==> config.mk <==
export PLATFORM = ihp-sg13g2
export DESIGN_NAME = dcc_packet_gen
export DESIGN_NICKNAME = d
export VERILOG_FILES = /design/src/rtl/dcc_packet_gen.sv
export SDC_FILE = /design/constraint.sdc
export NUM_CORES = 1
export LEC_CHECK = 0
export ABC_CLOCK_PERIOD_IN_PS = 3180
export CAP_MARGIN = 20
export CORE_ASPECT_RATIO = 1.2
export CORE_MARGIN = 20
export CORE_UTILIZATION = 40
export DETAILED_ROUTE_END_ITERATION = 6
export DONT_BUFFER_PORTS = 1
export PLACE_DENSITY = 0.6
export SKIP_CTS_REPAIR_TIMING = 1
export SLEW_MARGIN = 20
export SYNTH_ARGS = -nofsm -noshare
export SYNTH_HDL_FRONTEND = slang
export SYNTH_SLANG_ARGS = --single-unit
==> constraint.sdc <==
create_clock -name clk -period 3.18 [get_ports clk]
set_input_delay 0.159 -clock clk [delete_from_list [all_inputs] [get_ports clk]]
set_output_delay 0.159 -clock clk [all_outputs]
set_load 0.01 [all_outputs]
==> src/rtl/dcc_packet_gen.sv <==
// DCC packet generator with integrated bit encoder: preamble, start/data/error bytes, end bit.
// Sends the standard idle packet whenever no command is waiting in the holding register.
module dcc_packet_gen #(
  parameter int unsigned ONE_HALF_CYC  = 2900,
  parameter int unsigned ZERO_HALF_CYC = 5000,
  parameter int unsigned PREAMBLE_BITS = 14,
  parameter int unsigned MAX_BYTES     = 6,
  parameter int unsigned IDX_W         = 10
) (
  input  logic                           clk,
  input  logic                           reset_n,
  input  logic                           cmd_valid,
  output logic                           cmd_ready,
  input  logic [$clog2(MAX_BYTES+1)-1:0] cmd_len,
  input  logic [8*MAX_BYTES-1:0]         cmd_data,
  output logic [IDX_W-1:0]               cmd_index,
  output logic                           track_out,
  output logic                           pkt_done,
  output logic                           idle_pkt
);
  localparam int unsigned LEN_W  = $clog2(MAX_BYTES+1);
  localparam int unsigned DATA_W = 8*MAX_BYTES;
  localparam int unsigned CNT_W  = 16;

  typedef enum logic [1:0] {S_PRE, S_START, S_DATA, S_END} state_t;

  state_t            state_q, state_d;
  logic [7:0]        pre_cnt_q, pre_cnt_d;
  logic [2:0]        bit_idx_q, bit_idx_d;
  logic [LEN_W-1:0]  byte_idx_q, byte_idx_d;
  logic [LEN_W-1:0]  n_bytes_q, n_bytes_d;
  logic [DATA_W-1:0] tx_buf_q, tx_buf_d;
  logic              hold_full_q, hold_full_d;
  logic [LEN_W-1:0]  hold_len_q, hold_len_d;
  logic [DATA_W-1:0] hold_data_q, hold_data_d;
  logic [CNT_W-1:0]  half_cnt_q, half_cnt_d;
  logic              high_q, high_d;
  logic              cur_one_q, cur_one_d;
  logic              running_q, running_d;
  logic              track_d, pkt_done_d, idle_d, cmd_ready_d;
  logic [IDX_W-1:0]  cmd_index_d;

  logic              accept_c, sel_full_c, load_c, bit_c;
  logic [LEN_W-1:0]  sel_len_c, clamp_len_c;
  logic [DATA_W-1:0] sel_data_c;
  logic [7:0]        err_c, byte_c;

  // Error byte and the byte currently on the wire (byte index n_bytes is the error byte)
  always_comb begin
    err_c  = 8'h00;
    byte_c = 8'h00;
    for (int k = 0; k < MAX_BYTES; k++) begin
      if (LEN_W'(k) < n_bytes_q)   err_c  = err_c ^ tx_buf_q[8*k +: 8];
      if (LEN_W'(k) == byte_idx_q) byte_c = tx_buf_q[8*k +: 8];
    end
    if (byte_idx_q == n_bytes_q) byte_c = err_c;
  end

  always_comb begin
    state_d     = state_q;
    pre_cnt_d   = pre_cnt_q;
    bit_idx_d   = bit_idx_q;
    byte_idx_d  = byte_idx_q;
    n_bytes_d   = n_bytes_q;
    tx_buf_d    = tx_buf_q;
    hold_full_d = hold_full_q;
    hold_len_d  = hold_len_q;
    hold_data_d = hold_data_q;
    half_cnt_d  = half_cnt_q;
    high_d      = high_q;
    cur_one_d   = cur_one_q;
    running_d   = running_q;
    track_d     = track_out;
    pkt_done_d  = 1'b0;
    idle_d      = idle_pkt;
    cmd_index_d = cmd_index;
    load_c      = 1'b0;
    bit_c       = 1'b1;

    accept_c    = cmd_valid & ~hold_full_q;
    sel_full_c  = hold_full_q | accept_c;
    sel_len_c   = hold_full_q ? hold_len_q : cmd_len;
    sel_data_c  = hold_full_q ? hold_data_q : cmd_data;
    clamp_len_c = (sel_len_c > LEN_W'(MAX_BYTES)) ? LEN_W'(MAX_BYTES) : sel_len_c;

    if (accept_c) begin
      hold_full_d = 1'b1;
      hold_len_d  = cmd_len;
      hold_data_d = cmd_data;
      cmd_index_d = cmd_index + IDX_W'(1);
    end

    if (!running_q) begin
      running_d = 1'b1;
      state_d   = S_PRE;
      pre_cnt_d = 8'd0;
      idle_d    = ~hold_full_q;
      load_c    = 1'b1;
    end else if (half_cnt_q != '0) begin
      half_cnt_d = half_cnt_q - CNT_W'(1);
    end else if (high_q) begin
      track_d    = 1'b0;
      high_d     = 1'b0;
      half_cnt_d = cur_one_q ? CNT_W'(ONE_HALF_CYC - 1) : CNT_W'(ZERO_HALF_CYC - 1);
    end else begin
      // Bit boundary: advance framing, then load the next bit
      load_c = 1'b1;
      case (state_q)
        S_PRE: begin
          if (pre_cnt_q == 8'(PREAMBLE_BITS - 1)) begin
            state_d    = S_START;
            byte_idx_d = '0;
            if (sel_full_c) hold_full_d = 1'b0;
            if (sel_full_c && sel_len_c != '0) begin
              tx_buf_d  = sel_data_c;
              n_bytes_d = clamp_len_c;
              idle_d    = 1'b0;
            end else begin
              tx_buf_d  = DATA_W'(16'h00FF);
              n_bytes_d = LEN_W'(2);
              idle_d    = 1'b1;
            end
          end else begin
            pre_cnt_d = pre_cnt_q + 8'd1;
          end
        end
        S_START: begin
          state_d   = S_DATA;
          bit_idx_d = 3'd7;
        end
        S_DATA: begin
          if (bit_idx_q == 3'd0) begin
            if (byte_idx_q == n_bytes_q) begin
              state_d = S_END;
            end else begin
              state_d    = S_START;
              byte_idx_d = byte_idx_q + LEN_W'(1);
            end
          end else begin
            bit_idx_d = bit_idx_q - 3'd1;
          end
        end
        default: begin
          state_d    = S_PRE;
          pre_cnt_d  = 8'd0;
          pkt_done_d = 1'b1;
          idle_d     = ~hold_full_q;
        end
      endcase
    end

    if (load_c) begin
      case (state_d)
        S_START: bit_c = 1'b0;
        S_DATA:  bit_c = byte_c[bit_idx_d];
        default: bit_c = 1'b1;
      endcase
      track_d    = 1'b1;
      high_d     = 1'b1;
      cur_one_d  = bit_c;
      half_cnt_d = bit_c ? CNT_W'(ONE_HALF_CYC - 1) : CNT_W'(ZERO_HALF_CYC - 1);
    end

    cmd_ready_d = ~hold_full_d;
  end

  always_ff @(posedge clk or negedge reset_n) begin
    if (!reset_n) begin
      state_q     <= S_PRE;
      pre_cnt_q   <= 8'd0;
      bit_idx_q   <= 3'd0;
      byte_idx_q  <= '0;
      n_bytes_q   <= '0;
      tx_buf_q    <= '0;
      hold_full_q <= 1'b0;
      hold_len_q  <= '0;
      hold_data_q <= '0;
      half_cnt_q  <= '0;
      high_q      <= 1'b0;
      cur_one_q   <= 1'b0;
      running_q   <= 1'b0;
      track_out   <= 1'b0;
      pkt_done    <= 1'b0;
      idle_pkt    <= 1'b0;
      cmd_ready   <= 1'b1;
      cmd_index   <= '0;
    end else begin
      state_q     <= state_d;
      pre_cnt_q   <= pre_cnt_d;
      bit_idx_q   <= bit_idx_d;
      byte_idx_q  <= byte_idx_d;
      n_bytes_q   <= n_bytes_d;
      tx_buf_q    <= tx_buf_d;
      hold_full_q <= hold_full_d;
      hold_len_q  <= hold_len_d;
      hold_data_q <= hold_data_d;
      half_cnt_q  <= half_cnt_d;
      high_q      <= high_d;
      cur_one_q   <= cur_one_d;
      running_q   <= running_d;
      track_out   <= track_d;
      pkt_done    <= pkt_done_d;
      idle_pkt    <= idle_d;
      cmd_ready   <= cmd_ready_d;
      cmd_index   <= cmd_index_d;
    end
  end
endmodule

; After elaboration in Yosys (flattened, before gate mapping)
; Cells that the tools add are included.
[totals]
reg_bits = 152
latchBits = 0
ram_bits = 0
mem_bits_ro = 0
inputBits = 54
out_inout_bits = 14
word_cells = 157
mem_count = 0
[op_classes]
n_addsub = 5
n_mul = 0
n_div = 0
magnitude_cmp = 8
eq_ne = 20
shifts = 0
mux = 76
bitwise_logic = 11
reduce_logical = 19
[ops]
columns = cell, count
row1 = 8-bit 2-to-1 mux, 17
row2 = 48-bit 2-to-1 mux, 2
row3 = 16-bit 2-to-1 mux, 4
row4 = 8-bit bitwise XOR, 5
row5 = 3-bit 2-to-1 mux, 10
row6 = 1-bit 2-to-1 mux, 28
row7 = 13-bit 2-to-1 mux, 2
row8 = 8-bit case mux with 2 select lines, 1
row9 = 16-bit nonzero test, 1
row10 = 16-bit by 1-bit subtractor with 16-bit output (second input constant), 1
row11 = 2-bit inequality test (second input constant), 7
row12 = 2-bit 2-to-1 mux, 6
row13 = 3-bit case mux with 2 select lines, 2
row14 = 10-bit by 1-bit adder with 10-bit output (second input constant), 1
row15 = 8-bit by 1-bit adder with 8-bit output (second input constant), 1
row16 = 8-bit by 4-bit equality test with 1-bit output (second input constant), 1
row17 = 4-bit AND reduction, 2
row18 = 7-bit AND reduction, 1
row19 = 2-bit by 3-bit equality test with 1-bit output (first input constant), 2
row20 = 3-bit equality test (first input constant), 2
row21 = 3-bit logical NOT, 2
row22 = 1-bit by 3-bit < comparator with 1-bit output (first input constant), 2
row23 = 2-bit by 3-bit < comparator with 1-bit output (first input constant), 2
row24 = 3-bit < comparator (first input constant), 2
row25 = 24 further kinds, 35

; Logic depth before layout (Yosys ltp)
; Gate-level depths: netlist (run 1).
[depth]
word_depth = 19
mapped_depth = 12
mapped_depth_nobuf = 8

; Worst setup path before layout (run 1)
; OpenSTA, ideal clock, no wires.
[synth_path]
path_type = register to register
start = reg half_cnt_q[10]
end = reg half_cnt_q[2]
setup_time_ns = 0.124
arrival_time_ns = 1.620
required_ns = 3.056
setup_slack_ns = 1.436
stages_incl_launch_ff = 12
n_path_buf = 3
period_less_slack_ns = 1.744
cell_sequence = dfrbpq_1 -> or4_1 -> nor4_2 -> and3_1 -> buf_8 -> a22oi_1 -> buf_4 -> nor4_2 -> o21ai_1 -> and4_2 -> buf_8 -> or4_1
[synth_via]
elab_chain_cells = 9
word_cells_on_any_way = 20
classes_between = 2 x eq/ne / 14 x mux / 4 x reduce/logical
[synth_lines]
columns = item, line_no
row1 = from (decl), 36  ; logic [CNT_W-1:0] half_cnt_q, half_cnt_d;
row2 = from (signal assigned), 197  ; half_cnt_q <= half_cnt_d;
row3 = 16-bit nonzero test (*), 99  ; end else if (half_cnt_q != '0) begin
row4 = 3-bit 2-to-1 mux, 99
row5 = 3-bit 2-to-1 mux, 93  ; if (!running_q) begin
row6 = 1-bit binary-select mux with 3-bit select, 155  ; S_DATA: bit_c = byte_c[bit_idx_d];
row7 = 1-bit 2-to-1 mux (not written as such), 155
row8 = 1-bit case mux with 2 select lines, 153  ; case (state_d)
row9 = 1-bit 2-to-1 mux, 152  ; if (load_c) begin
row10 = 13-bit 2-to-1 mux, 161  ; half_cnt_d = bit_c ? CNT_W'(ONE_HALF_CYC - 1) : CNT_W'(ZERO_HALF_CYC - 1);
row11 = 16-bit 2-to-1 mux (*), 152
row12 = via half_cnt_d[2], 36
; Mark *: on every way through the listed nets, which the timed path passes. The rest lies on a longest branch. The select of a mux whose other input is x is not followed.
; A chain may end at the register's enable or synchronous reset.

; Worst setup path in the final report (run 1)
[layout_path]
start = reg half_cnt_q[10]
end = reg tx_buf_q[22]
[layout_via]
elab_chain_cells = 3
[layout_lines]
columns = item, line_no
row1 = 16-bit nonzero test, 99
row2 = 1-bit inverter (no line), --
row3 = 5-bit AND reduction (no line), --
row4 = to (signal assigned), 193  ; tx_buf_q <= tx_buf_d;
row5 = to (decl), 32  ; logic [DATA_W-1:0] tx_buf_q, tx_buf_d;
; Every way passes these cells.

==> results of run 1 <==
==> cell type report <==
cell class | instances | area share
timing repair buffer | 120 | 0.0786
clock buffer | 49 | 0.0855
multi-input combinational | 623 | 0.404
tie | 1 | 0.000412
clock inverter | 9 | 0.00278
inverter | 26 | 0.00804
sequential | 151 | 0.420
==> worst max-delay path: stages (launching register included) <==
cell and delay, ps:
dfrbpq_1 200, or4_1 240, nor4_2 340, nand2_1 170
or2_1 190, buf_1 170, buf_1 160, buf_1 150
buf_1 160, nor3_1 130, a21o_1 90
==> metrics by stage <==
step	std cells	setup WS, ps	utilization
final	979	1040	0.475
after global routing	979	823	0.475
after CTS	926	1030	0.451
after detailed placement	868	1070	0.409
after global placement	868	1130	0.409
after floorplan	876	1440	-
==> sequential cells by signal, summed over array words and instances (netlist names), 8 cells and up <==
register,flops
half_cnt_q,16
hold_data_q,48
cmd_index,10
tx_buf_q,48
pre_cnt_q,8
==> logic make-up after synthesis <==
family	synth area share
AO/OA/AOI/OAI	0.140
other	0.000475
AND/OR/NAND/NOR	0.176
buffers and inverters	0.0495
XOR/XNOR	0.0437
flip-flops	0.484
multiplexers	0.106
==> path summary, 6_finish.rpt <==
path	from	end	slack, ps	depth (start not counted)
max in group asynchronous	reset_n	hold_data_q[47]$_DFFE_PN0P_	3120	1
worst min register to register	half_cnt_q[15]$_DFF_PN0_	half_cnt_q[15]$_DFF_PN0_	290	2
min in group clk	cmd_data[0]	tx_buf_q[0]$_DFFE_PN0P_	20	3
worst max register to register	half_cnt_q[10]$_DFF_PN0_	tx_buf_q[22]$_DFFE_PN0P_	1040	10
worst min-delay path	reset_n	tx_buf_q[17]$_DFFE_PN0P_	-70	0
worst max-delay path	half_cnt_q[10]$_DFF_PN0_	tx_buf_q[22]$_DFFE_PN0P_	1040	10
==> power by group <==
| part | internal, W | switching, W | total, W |
|---|---|---|---|
| registers | 0.00267 | 0.0000693 | 0.00274 |
| clock network | 0.00150 | 0.000660 | 0.00216 |
| logic | 0.000171 | 0.000102 | 0.000273 |
| total | 0.00434 | 0.000831 | 0.00517 |
==> routing by layer <==
layer | GRT usage | wire length [um]
Metal2 | 0.175 | 16100
Metal5 | 0 | 0
Metal4 | 0.000710 | 781
Metal3 | 0.101 | 12300
==> cell usage in the layout, fill, tap and decap left out, types with 17 or more instances in the layout <==
cell type,instances
a21o_1,47
a21oi_1,56
a22oi_1,22
buf_1,66
buf_16,17
buf_8,33
dfrbpq_1,151
dlygate4sd3_1,52
inv_1,35
mux2_1,79
nand2_1,35
nand2b_1,17
nand3_1,27
nor2_1,34
nor2b_1,54
nor3_1,49
o21ai_1,62
xnor2_1,29
xor2_1,17
==> results.py, run 1 <==
metrics = {
    "run_status": {
        "status": "finished, violations left",
        "violations": "hold timing, fanout limit",
    },
    "yosys": {
        "synth_area_um2": 15300,
        "synth-seq-area-share": 0.484,
        "ys_ff_latch": 151,
        "synth.most_common_cell": "dfrbpq_1",
        "synth-warning-count": 1,
        "synth_common_cells": "151 x dfrbpq_1, 79 x mux2_1, 62 x o21ai_1",
        "synth_cells": 876,
        "yosysUniqueCellTypes": 34,
        "synth_largest_area_cell": "dfrbpq_1",
        "synthesis.nets": 930,
        "synthTopCellsByArea": "dfrbpq_1 48%, mux2_1 9.4%, a21o_1 3.9%",
        "synth_top_area_frac": 0.484,
        "ys.flop_type": "dfrbpq_1",
        "syn_avg_cell_area_um2": 17.4,
    },
    "timing": {
        "period_minus_slack_ps": 2140,
        "slew_violations": 0,
        "drv_fanout": 2,
        "fin_setup_tns_ps": 0,
        "skew_ps": 4.88,
        "fin_crit_sh": 0.672,
        "rsz0062_at_grt": "false",
        "setup_viol": 0,
        "max_freq_mhz": 468,
        "tightest_slew_ps": 649,
        "fin_hold_ws_ps": -69.3,
        "hold_viol": 110,
        "maxSlewHeadroom": 0.741,
    },
    "setup_path": {
        "required_ps": 3430,
        "cp_data_arrival_time_ps": 2390,
        "cp_max_fo": 8,
        "crit_path_start_kind": "flop",
        "cp-end-kind": "flop",
        "critPathKind": "reg2reg",
    },
    "placement": {
        "io_buffers": 0,
        "dp_hpwl_mm": 20.6,
        "gp_congestion": 0.510,
        "dpl-instance-area_um2": 15200,
    },
    "global_routing": {
        "grt_antenna_before_repair": 0,
        "grt_pass1_wl_mm": 43.5,
        "grt_max_degree": 152,
        "grt_pass1_vias": 6514,
        "gr-total-overflow": 0,
        "grt_use_total": 0.0672,
    },
    "die": {
        "initial_core_util": 0.413,
        "core.rowCount": 55,
        "core_area_um2": 37000,
        "chipHeight_um": 254,
        "die_w_um": 218,
        "io_pins": 68,
        "tap-cell-count": 0,
        "die_area_um2": 55500,
    },
    "clock_tree": {
        "h-tree-depth": 5,
        "clockBufferDepth": 3,
        "tritoncts": "built",
        "clk_latency_ps": 370,
        "clkSinkCount": 151,
        "numCtsBuffers": 49,
        "cts_root_buffer": "buf_8",
        "path_clk_slew_ps": 30,
    },
    "cells_and_area": {
        "fillers": 2085,
        "multi_input_comb_area_um2": 7120,
        "num_antenna_cells": 0,
        "nets": 1026,
        "fin_area_um2": 17600,
        "area_growth_pct": 15.2,
        "ff_latch_area_um2": 7400,
        "drive_gt1_frac": 0.0572,
    },
    "hold_path": {
        "min_path_type": "in2async",
    },
    "pwr": {
        "p_leak_nw": 1340,
        "pwr_density_cell_nw_per_um2": 294,
        "power_w": 0.00517,
        "ir_worst_vdd_v": 0.00437,
    },
    "routing": {
        "vias": 6652,
        "drtIter0Drc": 291,
        "detail-route-antenna-nets": 0,
        "drtPass1Iterations": 5,
        "totalWireLength_mm": 29.1,
        "drt-wirelength-per-cell_um": 29.7,
        "post_drt_via_cell_ratio": 6.79,
        "drc": 0,
    },
    "job": {
        "maxCapViolations": 0,
    },
}
No activity file was read; power rests on OpenSTA's default activity.
==> run 2: changes to the inputs <==
--- a/config.mk
+++ b/config.mk
@@ -5,7 +5,7 @@
 export SDC_FILE = /design/constraint.sdc
 export NUM_CORES = 1
 export LEC_CHECK = 0
-export ABC_CLOCK_PERIOD_IN_PS = 3180
+export ABC_CLOCK_PERIOD_IN_PS = 2160
 export CAP_MARGIN = 20
 export CORE_ASPECT_RATIO = 1.2
 export CORE_MARGIN = 20
==> constraint.sdc (replaced) <==
create_clock -name clk -period 2.16 [get_ports clk]
set_input_delay 0.108 -clock clk [delete_from_list [all_inputs] [get_ports clk]]
set_output_delay 0.108 -clock clk [all_outputs]
set_load 0.01 [all_outputs]
==> results.py, run 2 (same netlist as run 1, synthesis figures left out) <==
metrics = {
    "timing": {
        "setup_viol": 0,
        "fin_setup_tns_ps": 0,
        "skew_ps": 5.92,
        "drv_fanout": 4,
        "max_freq_mhz": 505,
        "tightest_slew_ps": 783,
        "period_minus_slack_ps": 1980,
        "fin_hold_ws_ps": -36.1,
        "maxSlewHeadroom": 0.688,
        "slew_violations": 0,
        "hold_viol": 37,
        "fin_crit_sh": 0.917,
        "rsz0062_at_grt": "false",
    },
    "die": {
        "io_pins": 68,
        "die_area_um2": 55500,
        "chipHeight_um": 254,
        "core_area_um2": 37000,
        "core.rowCount": 55,
        "die_w_um": 218,
        "initial_core_util": 0.413,
        "tap-cell-count": 0,
    },
    "routing": {
        "vias": 6645,
        "drtPass1Iterations": 4,
        "routed-wl-metal3_mm": 11.8,
        "metal4WireLength_um": 988,
        "drt-metal2-wl_mm": 16.0,
        "post_drt_via_cell_ratio": 6.69,
        "drtIter0Drc": 365,
        "drc": 0,
        "detail-route-antenna-nets": 0,
        "drt-wirelength-per-cell_um": 29.0,
        "totalWireLength_mm": 28.8,
    },
    "run_status": {
        "violations": "hold timing, fanout limit",
        "status": "finished, violations left",
    },
    "pwr": {
        "p_leak_nw": 1330,
        "ir_worst_vdd_v": 0.00732,
        "pwr_density_cell_nw_per_um2": 429,
        "power_w": 0.00763,
    },
    "global_routing": {
        "grt_use_total": 0.0674,
        "gr-total-overflow": 0,
        "grt_pass1_wl_mm": 43.7,
        "grt_antenna_before_repair": 0,
        "grt_max_degree": 152,
        "use_metal2": 0.174,
        "grt_pass1_vias": 6569,
        "metal3_usage": 0.102,
        "grt_busiest_layer": "Metal2",
        "grt.metal4_usage": 0.00229,
    },
    "cells_and_area": {
        "final_common_cell": "dfrbpq_1",
        "nets": 1041,
        "num_antenna_cells": 0,
        "area_growth_pct": 16.4,
        "fin_area_um2": 17800,
        "final_cell_mix": "151 x dfrbpq_1, 79 x mux2_1, 73 x buf_1",
        "drive_gt1_frac": 0.0634,
        "reg_top3": "hold_data_q: 48 flops, tx_buf_q: 48 flops, half_cnt_q: 16 flops",
    },
    "placement": {
        "dpl-instance-area_um2": 15300,
        "io_buffers": 0,
        "gp_congestion": 0.519,
        "dp_hpwl_mm": 20.6,
    },
    "setup_path": {
        "cpMaxStageDelayCell": "or4_1",
        "critPathKind": "reg2reg",
        "cp-end-kind": "flop",
        "regToRegStartpoint": "half_cnt_q[0]$_DFF_PN0_",
        "path_depth": 8,
        "cp_max_fo": 8,
        "startpoint": "half_cnt_q[0]$_DFF_PN0_",
        "cp_top_family": "simple AND/OR/NAND/NOR gates",
        "reg2reg_to": "half_cnt_q[6]$_DFF_PN0_",
        "path_buf_inv": 0,
        "reg2reg_depth": 8,
        "r2r_setup_slack_ps": 180,
        "crit_chain": "or4_1, nor2_1, and3_1, a22oi_1, nor4_2, o21ai_1, and4_2, nor4_1",
        "cpPeakStageDelay_ps": 320,
        "cp_data_arrival_time_ps": 2190,
        "crit_path_start_kind": "flop",
        "required_ps": 2370,
    },
    "clock_tree": {
        "clk_latency_ps": 370,
        "cts_root_buffer": "buf_8",
        "clockBufferDepth": 3,
        "h-tree-depth": 5,
        "clkSinkCount": 151,
        "tritoncts": "built",
        "path_clk_slew_ps": 30,
        "numCtsBuffers": 49,
    },
    "job": {
        "maxCapViolations": 0,
    },
    "hold_path": {
        "min_path_type": "in2async",
    },
}
run 2: final cells by class:
class                           count  area (um2)
Timing Repair Buffer              135        1570
Tie cell                            1        7.26
Inverter                           26         142
Fill cell                        2107       19200
Sequential cell                   151        7400
Multi-Input combinational cell    623        7120
Clock inverter                      9        49.0
Clock buffer                       49        1500
run 2: through the flow:
stage,std cells,hold slack (ps),util,setup WS [ps]
3_5_place_dp,881,241,0.413,227
3_3_place_gp,881,240,0.413,279
6_report,994,-36.1,0.480,180
5_1_grt,994,0.282,0.480,0.858
4_1_cts,939,-161,0.455,193
2_1_floorplan,876,205,-,416
run 2: how the worst max path moves through the flow:
stage	to	slack, ps
after floorplan	half_cnt_q[2]$_DFF_PN0_	420
after global placement	half_cnt_q[2]$_DFF_PN0_	280
after detailed placement	half_cnt_q[2]$_DFF_PN0_	230
after CTS	half_cnt_q[6]$_DFF_PN0_	190
after global routing	half_cnt_q[6]$_DFF_PN0_	0.9
final	half_cnt_q[6]$_DFF_PN0_	180
run 2: power breakdown:
group | internal (W) | total, W | switching (W)
clock network | 0.00221 | 0.00316 | 0.000956
logic | 0.000259 | 0.000437 | 0.000178
registers | 0.00393 | 0.00403 | 0.000100
run 2: metal layers:
layer	vias to the layer above	part of all wire
Metal1	3445	-
Metal2	3078	0.56
Metal3	122	0.41
Metal4	0	0.034
Metal5	-	0
run 2: worst register-to-register path, stage by stage, from the launching register on:
cell,delay (ps)
dfrbpq_1,220
or4_1,320
nor2_1,240
and3_1,250
a22oi_1,220
nor4_2,190
o21ai_1,70
and4_2,150
nor4_1,170
==> run 3: changes to the inputs <==
==> constraint.sdc (replaced) <==
create_clock -name clk -period 2.16 [get_ports clk]
set_input_delay 0.648 -clock clk [delete_from_list [all_inputs] [get_ports clk]]
set_output_delay 0.648 -clock clk [all_outputs]
set_load 0.01 [all_outputs]
==> results.py, run 3 (same netlist as run 1, synthesis figures left out) <==
metrics = {
    "cells_and_area": {
        "num_antenna_cells": 0,
        "fillers": 2168,
        "area_growth_pct": 10.3,
        "final_common_cell": "dfrbpq_1",
        "fin_area_um2": 16900,
        "drive_gt1_frac": 0.0701,
        "reg_top3": "hold_data_q: 48 flops, tx_buf_q: 48 flops, half_cnt_q: 16 flops",
        "final_cell_mix": "151 x dfrbpq_1, 79 x mux2_1, 70 x buf_1",
        "nets": 988,
    },
    "global_routing": {
        "grt_busiest_layer": "Metal2",
        "grt.metal4_usage": 0.000631,
        "grt_max_degree": 152,
        "grt_antenna_before_repair": 0,
        "grt_pass1_wl_mm": 43.7,
        "metal3_usage": 0.102,
        "grt_pass1_vias": 6522,
        "use_metal2": 0.177,
        "gr-total-overflow": 0,
        "grt_use_total": 0.0677,
    },
    "timing": {
        "drv_fanout": 1,
        "fin_crit_sh": 0.900,
        "max_freq_mhz": 515,
        "skew_ps": 7.27,
        "setup_viol": 0,
        "maxSlewHeadroom": 0.840,
        "setup_slack_ps": 217,
        "period_minus_slack_ps": 1940,
        "rsz0062_at_grt": "false",
        "hold_viol": 0,
        "tightest_slew_ps": 400,
        "fin_setup_tns_ps": 0,
        "slew_violations": 0,
    },
    "job": {
        "maxCapViolations": 0,
    },
    "routing": {
        "drtPass1Iterations": 5,
        "post_drt_via_cell_ratio": 6.89,
        "drc": 0,
        "vias": 6481,
        "detail-route-antenna-nets": 0,
        "totalWireLength_mm": 28.0,
        "drt-wirelength-per-cell_um": 29.7,
        "drtIter0Drc": 332,
    },
    "setup_path": {
        "cp_max_fo": 8,
        "required_ps": 2410,
        "cp-end-kind": "flop",
        "cp_data_arrival_time_ps": 2190,
        "critPathKind": "reg2reg",
        "crit_path_start_kind": "flop",
    },
    "clock_tree": {
        "h-tree-depth": 5,
        "numCtsBuffers": 49,
        "clk_latency_ps": 370,
        "clkSinkCount": 151,
        "tritoncts": "built",
        "cts_root_buffer": "buf_8",
        "path_clk_slew_ps": 20,
        "clockBufferDepth": 3,
    },
    "die": {
        "chipHeight_um": 254,
        "core_area_um2": 37000,
        "io_pins": 68,
        "die_w_um": 218,
        "core.rowCount": 55,
        "tap-cell-count": 0,
        "initial_core_util": 0.413,
        "die_area_um2": 55500,
    },
    "pwr": {
        "sequentialPowerShare": 0.535,
        "p_leak_nw": 1360,
        "pwr_density_cell_nw_per_um2": 447,
        "comb_power_share": 0.043,
        "switching_share": 0.159,
        "clock_power_share": 0.422,
        "internal_power_w": 0.00634,
        "ir_worst_vdd_v": 0.00900,
        "p_switching_w": 0.00120,
    },
    "placement": {
        "dp_hpwl_mm": 20.7,
        "dpl-instance-area_um2": 15300,
        "gp_congestion": 0.516,
        "post-place-ws_ps": 235,
        "io_buffers": 0,
    },
    "run_status": {
        "status": "finished, violations left",
        "violations": "fanout limit",
    },
    "hold_path": {
        "min_path_type": "reg2reg",
    },
}
-- run 3: per-stage QoR --
stage                      util  std cells  total power (W)  hold slack, ps
final                     0.455        941          0.00754             286
after global routing      0.455        941          0.00775             299
after CTS                 0.455        941          0.00757             286
after detailed placement  0.413        883          0.00439             279
after global placement    0.413        883          0.00438             280
after floorplan               -        876          0.00430             258
-- run 3: metal layers --
layer / routed length, um / vias to the layer above
Metal4: 927 / 0
Metal5: 0 / -
Metal2: 15300 / 2996
Metal3: 11700 / 151
Metal1: - / 3334
-- run 3: final cells by class --
cell class,instances,area (um2),share of cell area
sequential,151,7400,0.439
multi-input combinational,623,7120,0.422
clock buffer,49,1500,0.0892
timing repair buffer,82,637,0.0378
inverter,26,142,0.00840
clock inverter,9,49.0,0.00291
tie,1,7.26,0.000431
-- run 3: path summary, 6_finish.rpt --
path / from / to / slack (ps) / cells after the start
max: half_cnt_q[10]$_DFF_PN0_ / half_cnt_q[2]$_DFF_PN0_ / 220 / 8
min reg2reg: half_cnt_q[15]$_DFF_PN0_ / half_cnt_q[15]$_DFF_PN0_ / 290 / 2
min: half_cnt_q[15]$_DFF_PN0_ / half_cnt_q[15]$_DFF_PN0_ / 290 / 2
min in group asynchronous: reset_n / cmd_index[9]$_DFFE_PN0P_ / 380 / 0
max reg2reg: half_cnt_q[10]$_DFF_PN0_ / half_cnt_q[2]$_DFF_PN0_ / 220 / 8
max in group asynchronous: reset_n / half_cnt_q[2]$_DFF_PN0_ / 1580 / 0
-- run 3: worst max-delay path, cell delays in order (launching register included) --
cell,delay (ps)
dfrbpq_1,190
or4_1,240
nor4_2,320
and3_1,280
a22oi_1,220
nor4_2,180
o21ai_1,70
and4_2,140
or4_1,180
-- run 3: power groups by stage --
stage               Sequential (W)  Clock (W)  Combinational [W]
global route               0.00405    0.00334           0.000358
global placement           0.00406          0           0.000325
finish                     0.00403    0.00318           0.000326
detailed placement         0.00406          0           0.000327
floorplan                  0.00402          0           0.000278
CTS                        0.00404    0.00321           0.000328
